**src/rtl/seg_scan_ctrl_if.sv**
```systemverilog
// Bundle between a display-contents producer and the segment scan controller.
// Carries the load strobe with its digit data and the decoder/anode drive outputs.
// The producer owns load/hexs/points/les; the controller owns everything else.
interface seg_scan_ctrl_if;
  logic        load;
  logic [15:0] hexs;
  logic [3:0]  points;
  logic [3:0]  les;
  logic [3:0]  hex_out;
  logic        point_out;
  logic        le_out;
  logic [3:0]  AN;
  logic        frame_tick;
  logic        pending;

  modport master (
    output load, hexs, points, les,
    input  hex_out, point_out, le_out, AN, frame_tick, pending
  );

  modport slave (
    input  load, hexs, points, les,
    output hex_out, point_out, le_out, AN, frame_tick, pending
  );
endinterface

```
**src/rtl/seg_scan_ctrl.sv**
```systemverilog
// Purpose: scans four 7-seg digits through one shared hex decoder, double-buffered display data.
// Latency: a load is shown from the next frame start (1 cycle min when on the commit edge, 4*SCAN_DIV max).
// Backpressure: none; load is always accepted, later loads overwrite the shadow until the frame boundary.
module seg_scan_ctrl #(
  parameter int SCAN_DIV = 50000,
  parameter int BLANK    = 4
) (
  input logic          clk,
  input logic          rst,
  seg_scan_ctrl_if.slave bus
);

  localparam int CNT_W = (SCAN_DIV > 2) ? $clog2(SCAN_DIV) : 1;
  localparam logic [CNT_W-1:0] CNT_LAST  = CNT_W'(SCAN_DIV - 1);
  localparam logic [CNT_W-1:0] BLANK_END = CNT_W'(BLANK);

  logic [CNT_W-1:0] cnt;
  logic [1:0]       idx;
  logic [15:0]      sh_hex;
  logic [3:0]       sh_pt;
  logic [3:0]       sh_le;
  logic [15:0]      ac_hex;
  logic [3:0]       ac_pt;
  logic [3:0]       ac_le;
  logic             pending_q;
  logic             frame_tick_q;

  logic slot_end;
  logic frame_end;

  assign slot_end  = (cnt == CNT_LAST);
  assign frame_end = slot_end && (idx == 2'd3);

  // Slot timer and digit index: one digit per SCAN_DIV cycles, order 0,1,2,3.
  always_ff @(posedge clk) begin
    if (rst) begin
      cnt <= '0;
      idx <= 2'd0;
    end else if (slot_end) begin
      cnt <= '0;
      idx <= idx + 2'd1;
    end else begin
      cnt <= cnt + 1'b1;
    end
  end

  // Shadow capture on load; shadow (or same-cycle load data) moves to the active set only at frame end.
  always_ff @(posedge clk) begin
    if (rst) begin
      sh_hex       <= '0;
      sh_pt        <= '0;
      sh_le        <= 4'b1111;
      ac_hex       <= '0;
      ac_pt        <= '0;
      ac_le        <= 4'b1111;
      pending_q    <= 1'b0;
      frame_tick_q <= 1'b0;
    end else begin
      frame_tick_q <= frame_end;
      if (bus.load) begin
        sh_hex <= bus.hexs;
        sh_pt  <= bus.points;
        sh_le  <= bus.les;
      end
      if (frame_end) begin
        pending_q <= 1'b0;
        if (bus.load) begin
          ac_hex <= bus.hexs;
          ac_pt  <= bus.points;
          ac_le  <= bus.les;
        end else if (pending_q) begin
          ac_hex <= sh_hex;
          ac_pt  <= sh_pt;
          ac_le  <= sh_le;
        end
      end else if (bus.load) begin
        pending_q <= 1'b1;
      end
    end
  end

  // Decoder and anode drive, decoded from registers only; anodes dark for the first BLANK cycles of a slot.
  always_comb begin
    bus.hex_out    = ac_hex[{idx, 2'b00} +: 4];
    bus.point_out  = ac_pt[idx];
    bus.le_out     = ac_le[idx];
    bus.frame_tick = frame_tick_q;
    bus.pending    = pending_q;
    bus.AN         = 4'b1111;
    if (cnt >= BLANK_END) begin
      bus.AN = ~(4'b0001 << idx);
    end
  end

endmodule

```
**src/flat_wrapper.sv**
```systemverilog
// flat-port wrapper written by rule: the top's interface ports become plain ports
module seg_scan_ctrl_flat 
#(
  parameter int SCAN_DIV = 50000,
  parameter int BLANK    = 4
)
  (clk, rst, bus_load, bus_hexs, bus_points, bus_les, bus_hex_out, bus_point_out, bus_le_out, bus_AN, bus_frame_tick, bus_pending);
  seg_scan_ctrl_if bus_i ();
  input logic clk;
  input logic rst;
  input wire logic [$bits(bus_i.load)-1:0] bus_load;
  input wire logic [$bits(bus_i.hexs)-1:0] bus_hexs;
  input wire logic [$bits(bus_i.points)-1:0] bus_points;
  input wire logic [$bits(bus_i.les)-1:0] bus_les;
  output wire logic [$bits(bus_i.hex_out)-1:0] bus_hex_out;
  output wire logic [$bits(bus_i.point_out)-1:0] bus_point_out;
  output wire logic [$bits(bus_i.le_out)-1:0] bus_le_out;
  output wire logic [$bits(bus_i.AN)-1:0] bus_AN;
  output wire logic [$bits(bus_i.frame_tick)-1:0] bus_frame_tick;
  output wire logic [$bits(bus_i.pending)-1:0] bus_pending;
  assign bus_i.load = bus_load;
  assign bus_i.hexs = bus_hexs;
  assign bus_i.points = bus_points;
  assign bus_i.les = bus_les;
  assign bus_hex_out = bus_i.hex_out;
  assign bus_point_out = bus_i.point_out;
  assign bus_le_out = bus_i.le_out;
  assign bus_AN = bus_i.AN;
  assign bus_frame_tick = bus_i.frame_tick;
  assign bus_pending = bus_i.pending;
  seg_scan_ctrl #(.SCAN_DIV(SCAN_DIV), .BLANK(BLANK)) u_core (.clk(clk), .rst(rst), .bus(bus_i));
endmodule
```
**config.mk**
```make
export PLATFORM = ihp-sg13g2
export DESIGN_NAME = seg_scan_ctrl_flat
export DESIGN_NICKNAME = d
export VERILOG_FILES = /design/src/rtl/seg_scan_ctrl_if.sv /design/src/rtl/seg_scan_ctrl.sv /design/src/flat_wrapper.sv
export SDC_FILE = /design/constraint.sdc
export NUM_CORES = 1
export LEC_CHECK = 0
export BUFFER_PORTS_ARGS = -buffer_cell sg13g2_buf_1
export CORE_ASPECT_RATIO = 0.7
export CORE_MARGIN = 25
export CORE_UTILIZATION = 58
export DETAILED_ROUTE_END_ITERATION = 8
export GPL_ROUTABILITY_DRIVEN = 1
export PLACE_DENSITY = 0.83
export RECOVER_POWER = 100
export REMOVE_ABC_BUFFERS = 1
export SLEW_MARGIN = 20
export SYNTH_ARGS = -nofsm -noshare
export SYNTH_HDL_FRONTEND = slang
export SYNTH_SLANG_ARGS = --single-unit
```
**constraint.sdc**
```tcl
create_clock -name clk -period 1.6 [get_ports clk]
set_input_delay 0 -clock clk [delete_from_list [all_inputs] [get_ports clk]]
set_output_delay 0 -clock clk [all_outputs]
set_load 0.005 [all_outputs]
```
**Word-level counts from Yosys, hierarchy flattened**

Cells that the tools add are included.

- $add $sub $neg: 2
- Magnitude comparators: 2
- Equal/unequal tests: 2
- Shift operators: 2
- Muxes and demuxes: 11
- Bitwise logic cells: 1
- Reduce and logical (&&, ||, !) cells: 5

Operator list:

| cell | count |
|---|---|
| $mux W16 | 2 |
| $mux W4 | 5 |
| $add A16 B1 Y16 const B | 1 |
| $eq A16 B16 Y1 const B | 1 |
| $ge A16 B3 Y1 const B | 1 |
| $shiftx A16 B5 Y4 | 1 |
| $bmux W1 S2 | 2 |
| $not A4 Y4 | 1 |
| $reduce_or A2 Y1 | 2 |
| $shl A1 B2 Y4 const A | 1 |
| $lt A2 B3 Y1 const B | 1 |
| $add A2 B1 Y2 const B | 1 |
| $eq A2 B2 Y1 const B | 1 |
| $mux W1 | 2 |
| $reduce_and A2 Y1 | 1 |
| $reduce_bool A2 Y1 | 1 |
| $logic_and A1 B1 Y1 | 1 |

- Flip-flop bits (word level): 68
- Bits of input ports: 27
- Output and inout bits: 12
- Word-level logic and storage cells: 35

**Depth between registers and ports, before layout**

Gate-level depths: netlist of the first run.

- Depth in word-level cells: 3
- Depth in mapped cells: 6

**Least setup slack after synthesis of the first run**

No wires, ideal clock.

- Path type: register -> register
- Start: reg u_core.cnt[2]
- End: reg u_core.ac_le[0]
- Library setup time: 0.122 ns
- Arrival: 1.292 ns
- Data required time: 1.478 ns
- Setup slack: 0.186 ns
- Cell stages (with the launch flop): 7
- Path buffers: 2
- Clock period less this slack: 1.414 ns
- Path through: dfrbpq_1 -> and4_1 -> buf_4 -> nand4_1 -> nor4_2 -> buf_8 -> mux2_1

- Cells in the longest elaborated chain, start to end: 3

RTL lines:

| item | RTL line | RTL |
|---|---|---|
| start: declaration | seg_scan_ctrl.sv:17 | `logic [CNT_W-1:0] cnt;` |
| start signal: assignment | seg_scan_ctrl.sv:43 | `cnt <= cnt + 1'b1;` |
| $eq A16 B16 Y1 | seg_scan_ctrl.sv:31 | `assign slot_end = (cnt == CNT_LAST);` |
| $logic_and A1 B1 Y1 | seg_scan_ctrl.sv:32 | `assign frame_end = slot_end && (idx == 2'd3);` |
| $reduce_and A2 Y1 (no line) | -- |  |
| end signal: assignment | seg_scan_ctrl.sv:70 | `ac_le <= bus.les;` |
| end signal: assignment | seg_scan_ctrl.sv:74 | `ac_le <= sh_le;` |
| end: declaration | seg_scan_ctrl.sv:24 | `logic [3:0] ac_le;` |

No other way between the ends.
A chain may end at the register's enable or synchronous reset.

**Final worst setup path of the first run**

- Start: reg u_core.cnt[2]
- End: reg u_core.ac_hex[13]

- Cells in the longest elaborated chain, start to end: 3

RTL lines:

| item | RTL line | RTL |
|---|---|---|
| $eq A16 B16 Y1 | seg_scan_ctrl.sv:31 |  |
| $logic_and A1 B1 Y1 | seg_scan_ctrl.sv:32 |  |
| $reduce_and A2 Y1 (no line) | -- |  |
| end signal: assignment | seg_scan_ctrl.sv:68 | `ac_hex <= bus.hexs;` |
| end signal: assignment | seg_scan_ctrl.sv:72 | `ac_hex <= sh_hex;` |
| end: declaration | seg_scan_ctrl.sv:22 | `logic [15:0] ac_hex;` |

No other way between the ends.

==> metrics.md, run 1 <==
| Metric | Value |
|---|---|
| Max Fclk | `681 MHz` |
| Post-synth cell types | `28` |
| DP Wirelength | `between 7000 and 8000 um` |
| H-tree levels | `4` |
| Die Y | `~130 um` |
| FF+latch count, synth | `68` |
| Number of CTS-inserted buffers | `17` |
| Failing checks | `fanout limit` |
| CTS tree | `done` |
| Design area | `between 7000 and 8000 um2` |
| Total Wirelength | `10700 um` |
| Syn Area/Cell | `19.6 um2` |
| Hold Vio Cnt, Final | `0` |
| Post-synthesis sequential area ratio | `0.566` |
| Nets@finish | `491` |
| Unrepaired setup endpoints after global routing | `no` |
| Starting density of the core | `0.621` |
| Mapped Area | `5890 um2` |
| Multi-input combinational cell area | `2360 um2` |
| Synthesis-to-finish area growth | `29.6%` |
| Initial antenna violation count | `0` |
| Top-count cell post-synth | `dfrbpq_1` |
| Warnings, synthesis | `1` |
| Synth area leaders | `dfrbpq_1 57%, mux2_1 6.2%, nand2b_1 4.0%, nand2_1 3.9%, mux4_1 3.9%` |
| Slew margin rel. | `0.826` |
| Status | `finished with violations` |
| Yosys top cell area share | `0.566` |
| Crit path kind | `flip-flop to flip-flop` |
| Core Util, Final | `0.804` |
| Core box area | `between 9000 and 10000 um2` |
| Maximum vdd drop | `0.00782 V` |
| Worst-skew pair later-pin latency | `around 0.33 ns` |
| Clock Skew | `0.00447 ns` |
| Share of cells above drive strength 1 | `0.0591` |
| Final Max Tran Viols | `0` |
| Antenna cells | `0` |
| Worst EP required | `1.81 ns` |
| WL per Instance | `22.7 um` |
| Via density | `5.38` |
| Worst-path clk slew | `about 0.030 ns` |
| Post-CTS sizing | `0` |
| CTS Root Buffer Type | `buf_4` |
| Die area | `22900 um2` |
| Clock sinks | `68` |
| Synth Flop Type | `dfrbpq_1` |
| Taps Inserted | `0` |
| Hold crit path type | `primary input to flip-flop` |
| Crit. End Element | `flip-flop` |
| Max-fanout violation count | `1` |
| Placer Congestion | `0.492` |
| Vias in the first global route | `2761` |
| # IOs | `39` |
| Initial drt markers | `115` |
| Worst Path Max Fanout | `8` |
| Cell Rows | `21` |
| P_leak | `0.164 uW` |
| Die W | `170 um` |
| Worst hold path cell count | `3` |
| Pwr Density | `slightly below 500 nW/um2` |
| Commonest cells post-synth | `68 x dfrbpq_1, 32 x nand2_1, 26 x nand2b_1` |
| # DRC | `0` |
| GR Overflow Total | `0` |
| DR vias | `2550` |
| CP startpoint kind | `flip-flop` |
| Max clock buf depth | `2` |
| Total track usage | `0.0684` |
| Synth Instances | `300` |
| First drt pass iteration count | `4` |
| Final setup violation count | `0` |
| Placed Area | `6700 um2` |
| First-pass GRT wire length | `17400 um` |
| Sequential Area | `3330 um2` |
| Port Buf Inserts | `38` |
| Fin crit period | `between 1 and 1.5 ns` |
| Slew @ Worst Pin | `about 0.44 ns` |
| Worst r2r path cells | `6` |
| Fillers | `374` |
| Largest net degree at the start of global routing | `17` |
| Final period util | `0.918` |
| Routed Antenna Nets | `0` |
| Max Cap Viol | `0` |
| Yosys top cell by area | `dfrbpq_1` |
| CP arrival | `1.68 ns` |
| Overall power | `roughly 3800 uW` |
==> per-layer routing <==
metal	wire length (um)	vias to the layer above	GRT usage
Metal1	-	1345	-
Metal2	5650	1142	0.170
Metal3	4730	63	0.110
Metal4	369	0	0.00120
Metal5	0	-	0
==> sequential cells by signal, summed over array words and instances, names as in the netlist <==
| name | count |
|---|---|
| u_core.bus.frame_tick | 1 |
| u_core.sh_hex | 16 |
| u_core.ac_hex | 16 |
| u_core.sh_pt | 4 |
| u_core.bus.pending | 1 |
| u_core.sh_le | 4 |
| u_core.ac_le | 4 |
| u_core.idx | 2 |
| u_core.ac_pt | 4 |
| u_core.cnt | 16 |
==> power breakdown <==
| part | internal (uW) | total (uW) | switching (uW) |
|---|---|---|---|
| logic | 81.4 | 166 | 84.2 |
| registers | 2320 | 2330 | 11.5 |
| clock network | 775 | 1250 | 478 |
==> path summary, 6_finish.rpt <==
kind / from / slack, ns / endpoint
max: u_core.cnt[2]$_SDFF_PP0_ / 0.13 / u_core.ac_hex[13]$_SDFFE_PP0P_
max reg2reg: u_core.cnt[2]$_SDFF_PP0_ / 0.13 / u_core.ac_hex[13]$_SDFFE_PP0P_
min: bus_load / 0.02 / u_core.bus.pending$_SDFFE_PP0P_
min reg2reg: u_core.sh_hex[4]$_SDFFE_PP0P_ / 0.31 / u_core.sh_hex[4]$_SDFFE_PP0P_
==> final cells by class <==
type / instances / area share
multi-input cells: 209 / 0.309
clock inverters: 12 / 0.00856
inverters: 3 / 0.00214
repair buffers: 97 / 0.128
tie cells: 68 / 0.0647
flip-flops and latches: 68 / 0.437
clock buffers: 17 / 0.0514
==> cell families (layout without fill, tap and decap cells) <==
family / after synthesis / count (layout) / synth area share
other: 1 / 68 / 0.00123
XOR/XNOR: 15 / 15 / 0.0370
buffers and inverters: 22 / 129 / 0.0330
AO/OA/AOI/OAI: 25 / 25 / 0.0385
flip-flops: 68 / 68 / 0.566
AND/OR/NAND/NOR: 139 / 139 / 0.210
multiplexers: 30 / 30 / 0.114
==> cell usage in the layout, fill, tap and decap left out, drive strengths merged, types with 5 or more instances in the layout <==
cell         synthesis  routed
nor4                 8       8
mux2                24      24
a21oi               22      22
nor3                 6       6
nand2b              26      26
nor2b               21      21
buf                 19      85
dlygate4sd3          0      29
dfrbpq              68      68
mux4                 6       6
nor2                18      18
nand4                8       8
nand2               32      32
tiehi                1      68
nand3                8       8
xor2                 5       5
inv                  3      15
xnor2               10      10
==> metrics by stage <==
stage          hold slack [ns]  std cells  setup slack (ns)  setup TNS, ns
2_1_floorplan           0.0527        348            -0.310          -6.92
3_3_place_gp             0.199        416             0.267              0
3_5_place_dp             0.202        416             0.198              0
4_1_cts                 0.0113        474             0.175              0
5_1_grt                 0.0311        474            0.0190              0
6_report                0.0214        474             0.131              0
==> worst max-delay path: stages, from the launching register on <==
cell,delay [ns]
dfrbpq_1,0.24
and4_1,0.20
nand4_1,0.20
nor4_2,0.18
buf_2,0.17
buf_2,0.17
mux2_2,0.20
==> what timing repair did <==
| action | in CTS | in global routing |
|---|---|---|
| setup buffers | 0 | 0 |
| setup endpoints to repair | 0 | 0 |
| hold buffers | 29 | 0 |
| hold endpoints to repair | 44 | 0 |
(Power assumes the default switching activity.)
==> run 2: changes to the inputs <==
--- a/config.mk
+++ b/config.mk
@@ -6,7 +6,6 @@
 export NUM_CORES = 1
 export LEC_CHECK = 0
 export BUFFER_PORTS_ARGS = -buffer_cell sg13g2_buf_1
-export CORE_ASPECT_RATIO = 0.7
 export CORE_MARGIN = 25
 export CORE_UTILIZATION = 58
 export DETAILED_ROUTE_END_ITERATION = 8
==> run 2 against run 1 <==
The run still ends with fanout limit unresolved. Cell count fell by 1.7%. Wire length is 2.1% lower. Sequential cell count is the same. Worst setup slack got worse by 0.019 ns. Count of clock-buffer cells in the layout is the same. Sequential power is essentially flat. Critical path type unchanged. Die area shrank 0.70%. Combinational power shrank 3%. Clock power about the same. Sequential share of layout area increased by 0.50 points.
==> metrics.md, run 2 (synthesis gave the netlist of run 1 again) <==
| Metric | Value |
|---|---|
| Crit. End Element | `flip-flop` |
| CP startpoint kind | `flip-flop` |
| Maximum vdd drop | `0.00479 V` |
| Max-fanout violation count | `1` |
| Die Y | `151 um` |
| Final period util | `0.930` |
| Placer Congestion | `approximately 0.46` |
| # IOs | `39` |
| Vias in the first global route | `roughly 2500` |
| Crit path kind | `flip-flop to flip-flop` |
| Worst EP required | `1.82 ns` |
| Clock Skew | `roughly 0.007 ns` |
| CTS Root Buffer Type | `buf_4` |
| Routed Antenna Nets | `0` |
| DP Wirelength | `between 7000 and 8000 um` |
| Initial drt markers | `154` |
| Synthesis-to-finish area growth | `28.1%` |
| R2R Setup Slk | `0.11 ns` |
| Worst r2r path cells | `5` |
| Hold crit path type | `primary input to flip-flop` |
| Multi-input combinational cell area | `around 2400 um2` |
| P_leak | `0.194 uW` |
| Final setup violation count | `0` |
| Crit Reg-Reg Startpoint | `u_core.cnt[2]$_SDFF_PP0_` |
| Slew @ Worst Pin | `approximately 0.42 ns` |
| Largest regs | `u_core.ac_hex (16), u_core.cnt (16), u_core.sh_hex (16)` |
| GR Overflow Total | `0` |
| H-tree levels | `4` |
| Core box area | `9810 um2` |
| Nets@finish | `between 400 and 500` |
| Largest net degree at the start of global routing | `17` |
| Sequential Area | `between 3000 and 4000 um2` |
| Total track usage | `0.0676` |
| Share of cells above drive strength 1 | `0.0579` |
| Critical R2R Capture | `u_core.ac_hex[0]$_SDFFE_PP0P_` |
| Hold Path End | `u_core.ac_hex[5]$_SDFFE_PP0P_` |
| Die W | `around 150 um` |
| Initial antenna violation count | `0` |
| CTS tree | `done` |
| Unrepaired setup endpoints after global routing | `no` |
| # DRC | `0` |
| Hold Vio Cnt, Final | `0` |
| Pwr Density | `500 nW/um2` |
| Max Fclk | `between 600 and 700 MHz` |
| Worst-skew pair later-pin latency | `0.34 ns` |
| Die area | `approximately 23000 um2` |
| Total Wirelength | `10500 um` |
| Port Buf Inserts | `38` |
| HP Start | `rst` |
| Slew margin rel. | `0.831` |
| Status | `finished with violations` |
| WL per Instance | `22.6 um` |
| Worst hold path cell count | `3` |
| Commonest cells after routing, fill and taps aside | `68 x dfrbpq_1, 68 x tiehi, 60 x buf_1` |
| Final Max Tran Viols | `0` |
| Max clock buf depth | `2` |
| Max Cap Viol | `0` |
| Failing checks | `fanout limit` |
| Taps Inserted | `0` |
| Starting density of the core | `0.600` |
| First-pass GRT wire length | `approximately 17000 um` |
| DR vias | `between 2000 and 3000` |
| Worst-path clk slew | `around 0.040 ns` |
| Worst Path Max Fanout | `8` |
| Clock sinks | `between 60 and 70` |
| Fin crit period | `~1.5 ns` |
| Fillers | `393` |
| Core Util, Final | `0.768` |
| First drt pass iteration count | `4` |
| CP arrival | `1.70 ns` |
| Via density | `5.49` |
| Antenna cells | `0` |
| Hold Slack | `0.0202 ns` |
| Number of CTS-inserted buffers | `17` |
| Cell Rows | `26` |
-- run 2: cell types whose count changed in the layout (fill, tap and decap cells not counted) --
cell           before  now
buf_1              64   60
dlygate4sd3_1      29   26
buf_2               4    3
-- run 2: layer usage --
metal | routed length [um] | GRT usage | vias to the layer above | share of wire
Metal1 | - | - | 1335 | -
Metal2 | 6350 | 0.196 | 1165 | 0.60
Metal3 | 3970 | 0.0878 | 58 | 0.38
Metal4 | 192 | 0 | 0 | 0.018
Metal5 | 0 | 0 | - | 0
-- run 2: final cells by class --
cell class | count | area share
clock inverter | 12 | 0.00866
clock buffer | 17 | 0.0520
tie | 68 | 0.0654
sequential | 68 | 0.442
inverter | 3 | 0.00217
multi-input combinational | 209 | 0.312
timing repair buffer | 89 | 0.118
-- run 2: how the worst max path moves through the flow --
stage,cells after the start,slack [ns],from,to
6_report,5,0.11,u_core.cnt[2]$_SDFF_PP0_,u_core.ac_hex[0]$_SDFFE_PP0P_
3_5_place_dp,5,0.12,u_core.cnt[2]$_SDFF_PP0_,u_core.ac_hex[11]$_SDFFE_PP0P_
3_3_place_gp,5,0.21,u_core.cnt[2]$_SDFF_PP0_,u_core.ac_hex[13]$_SDFFE_PP0P_
2_1_floorplan,4,-0.31,u_core.cnt[2]$_SDFF_PP0_,u_core.ac_hex[10]$_SDFFE_PP0P_
4_1_cts,5,0.09,u_core.cnt[2]$_SDFF_PP0_,u_core.ac_hex[11]$_SDFFE_PP0P_
5_1_grt,5,0.008,u_core.cnt[1]$_SDFF_PP0_,u_core.ac_hex[0]$_SDFFE_PP0P_
-- run 2: power breakdown --
group,internal (uW),switching [uW]
logic,76.8,84.2
registers,2320,11.7
clock network,775,498
-- run 2: critical path: stages, from the launching register on --
cell and delay, ns:
dfrbpq_1 0.23, and4_1 0.26, nand4_1 0.24, nor4_2 0.22
buf_2 0.21, mux2_1 0.20
-- run 2: timing repair --
action / in CTS / in global routing
setup endpoints to repair: 0 / 5
endpoints found under the hold margin: 44 / 0
resized for setup: 0 / 2
hold buffers: 26 / 0
setup buffers: 0 / 0
-- run 2: per-stage QoR --
| stage | setup TNS, ns | setup slack, ns | total power [uW] | cell area (um2) | std cells |
|---|---|---|---|---|---|
| 5_1_grt | 0 | 0.00804 | 3880 | 7540 | 466 |
| 4_1_cts | 0 | 0.0926 | 3760 | 7540 | 466 |
| 3_5_place_dp | 0 | 0.117 | 2470 | 6660 | 411 |
| 6_report | 0 | 0.112 | 3770 | 7540 | 466 |
| 3_3_place_gp | 0 | 0.205 | 2470 | 6660 | 411 |
| 2_1_floorplan | -6.92 | -0.310 | 2410 | 6200 | 348 |
==> run 3: changes to the inputs <==
--- a/config.mk
+++ b/config.mk
@@ -8,6 +8,7 @@
 export BUFFER_PORTS_ARGS = -buffer_cell sg13g2_buf_1
 export CORE_MARGIN = 25
 export CORE_UTILIZATION = 58
+export CTS_BUF_LIST = sg13g2_buf_4 sg13g2_buf_8 sg13g2_buf_16
 export DETAILED_ROUTE_END_ITERATION = 8
 export GPL_ROUTABILITY_DRIVEN = 1
 export PLACE_DENSITY = 0.83
==> run 3 against run 2 <==
The run still ends with fanout limit unresolved. Sequential power about the same. Cell count up 4.1%. Total power up 25%. Critical path depth unchanged. Utilization up 6.5 points. Non-clock buffer count up 19. Via count up 9.8%. Largest power group unchanged.
==> metrics.md, run 3 (synthesis gave the netlist of run 1 again) <==
| Metric | Value |
|---|---|
| Crit path kind | `flip-flop to flip-flop` |
| Slew @ Worst Pin | `about 0.4 ns` |
| Post-route Metal2 wirelength | `7070 um` |
| Core box area | `9810 um2` |
| Synthesis-to-finish area growth | `38.9%` |
| Max Fclk | `645 MHz` |
| Number of CTS-inserted buffers | `17` |
| Final critical-path setup slack | `0.0502 ns` |
| Pwr Density | `576 nW/um2` |
| Multi-input combinational cell area | `around 2400 um2` |
| Worst Path Max Fanout | `6` |
| Die area | `about 23000 um2` |
| CP startpoint kind | `flip-flop` |
| Placer Congestion | `about 0.46` |
| Initial antenna violation count | `0` |
| Worst path max stage delay | `about 0.25 ns` |
| First drt pass iteration count | `4` |
| Hold crit path type | `primary input to flip-flop` |
| Worst EP required | `around 1.9 ns` |
| Pre-CTS setup slack | `between 0.1 and 0.15 ns` |
| Slowest cell on crit path | `dfrbpq_1` |
| Die Y | `approximately 150 um` |
| Overall power | `~4700 uW` |
| Cell Rows | `26` |
| Max clock buf depth | `2` |
| Worst hold path cell count | `4` |
| Final setup violation count | `0` |
| Largest net degree at the start of global routing | `17` |
| Taps Inserted | `0` |
| Via density | `~5.8` |
| Worst path cell trace | `and4_1, nand4_1, nor4_2, buf_1, mux2_2` |
| Total Wirelength | `approximately 13000 um` |
| Failing checks | `fanout limit` |
| Critical R2R Capture | `u_core.ac_hex[11]$_SDFFE_PP0P_` |
| Final period util | `0.969` |
| Crit Reg-Reg Startpoint | `u_core.cnt[0]$_SDFF_PP0_` |
| DP Wirelength | `7280 um` |
| Post-CTS sizing | `0` |
| # DRC | `0` |
| HP Start | `bus_points[0]` |
| Hold Path End | `u_core.sh_pt[0]$_SDFFE_PP0P_` |
| Final Max Tran Viols | `0` |
| Hold Vio Cnt, Final | `0` |
| Commonest cells after routing, fill and taps aside | `68 x dfrbpq_1, 68 x tiehi, 64 x buf_1` |
| Die W | `between 150 and 200 um` |
| P_leak | `0.176 uW` |
| Slew margin rel. | `0.839` |
| DR vias | `2809` |
| Worst-skew pair later-pin latency | `0.46 ns` |
| Largest regs | `u_core.ac_hex (16), u_core.cnt (16), u_core.sh_hex (16)` |
| Starting density of the core | `0.600` |
| Fin crit period | `1.55 ns` |
| Initial drt markers | `between 200 and 300` |
| WL per Instance | `26.8 um` |
| H-tree levels | `4` |
| CP arrival | `1.89 ns` |
| Port Buf Inserts | `38` |
| Sequential Area | `~3300 um2` |
| Maximum vdd drop | `0.00410 V` |
| Clock sinks | `about 70` |
| Max Cap Viol | `0` |
| First-pass GRT wire length | `20400 um` |
| Clock Skew | `about 0.0060 ns` |
| Routed Antenna Nets | `0` |
| # IOs | `39` |
| WL Metal3 | `4880 um` |
| Max-fanout violation count | `1` |
| Vias in the first global route | `around 2800` |
| GR Overflow Total | `0` |
| Worst r2r path cells | `5` |
| Antenna cells | `0` |
| CTS Root Buffer Type | `buf_4` |
| R2R Setup Slk | `0.05 ns` |
| CTS tree | `done` |
| Nets@finish | `~500` |
| Share of cells above drive strength 1 | `0.0515` |
| Metal4 WL | `1050 um` |
| Worst-path clk slew | `0.04 ns` |
| Highest metal used | `Metal5` |
| Status | `finished with violations` |
| Total track usage | `0.0839` |
| Fillers | `approximately 320` |
| Crit. End Element | `flip-flop` |
## run 3: cell count changes in the layout (fill, tap and decap cells not counted), sizes merged
cell | previous run | this run
buf | 80 | 82
dlygate4sd3 | 26 | 43
## run 3: layout make-up
type,instances,area share
Clock buffer,17,0.0905
Clock inverter,12,0.00799
Inverter,3,0.00200
Multi-Input combinational cell,209,0.288
Sequential cell,68,0.407
Tie cell,68,0.0604
Timing Repair Buffer,108,0.144
## run 3: routing by layer
layer	up-vias	GRT usage
Metal1	1377	-
Metal2	1306	0.233
Metal3	124	0.111
Metal4	2	0.00785
Metal5	-	0
## run 3: how the worst max path moves through the flow
stage / start / end / slack, ns / cells after the start
3_5_place_dp: u_core.cnt[2]$_SDFF_PP0_ / u_core.ac_hex[11]$_SDFFE_PP0P_ / 0.12 / 5
4_1_cts: u_core.cnt[2]$_SDFF_PP0_ / u_core.ac_hex[13]$_SDFFE_PP0P_ / 0.08 / 5
5_1_grt: u_core.cnt[0]$_SDFF_PP0_ / u_core.ac_hex[11]$_SDFFE_PP0P_ / -0.02 / 5
3_3_place_gp: u_core.cnt[2]$_SDFF_PP0_ / u_core.ac_hex[13]$_SDFFE_PP0P_ / 0.21 / 5
2_1_floorplan: u_core.cnt[2]$_SDFF_PP0_ / u_core.ac_hex[10]$_SDFFE_PP0P_ / -0.31 / 4
6_report: u_core.cnt[0]$_SDFF_PP0_ / u_core.ac_hex[11]$_SDFFE_PP0P_ / 0.05 / 5
## run 3: worst max-delay path, delay by kind of cell, from the launching register on
kind | cells | cell delay [ns]
and+or+nand+nor | 3 | 0.71
DFF | 1 | 0.25
buffers and inverters | 1 | 0.24
muxes | 1 | 0.23
## run 3: power by group
part | total [uW] | internal (uW) | switching, uW
combinational | 198 | 101 | 97.3
clock | 2180 | 1550 | 633
sequential | 2330 | 2320 | 13.0
total | 4710 | 3970 | 744
## run 3: stage by stage
step	std cells	utilization	instance area (um2)	TNS, ns	hold WS, ns
2_1_floorplan	348	-	6200	-6.92	0.0527
5_1_grt	485	0.833	8180	-0.0502	0.106
3_3_place_gp	411	0.678	6660	0	0.200
3_5_place_dp	411	0.678	6660	0	0.199
6_report	485	0.833	8180	0	0.118
4_1_cts	483	0.832	8160	0	0.0884
## run 3: timing repair
item | 4_1_cts | 5_1_grt
hold buffers | 43 | 0
endpoints found under the hold margin | 50 | 0
setup buffers | 0 | 2
setup endpoints to repair | 0 | 27
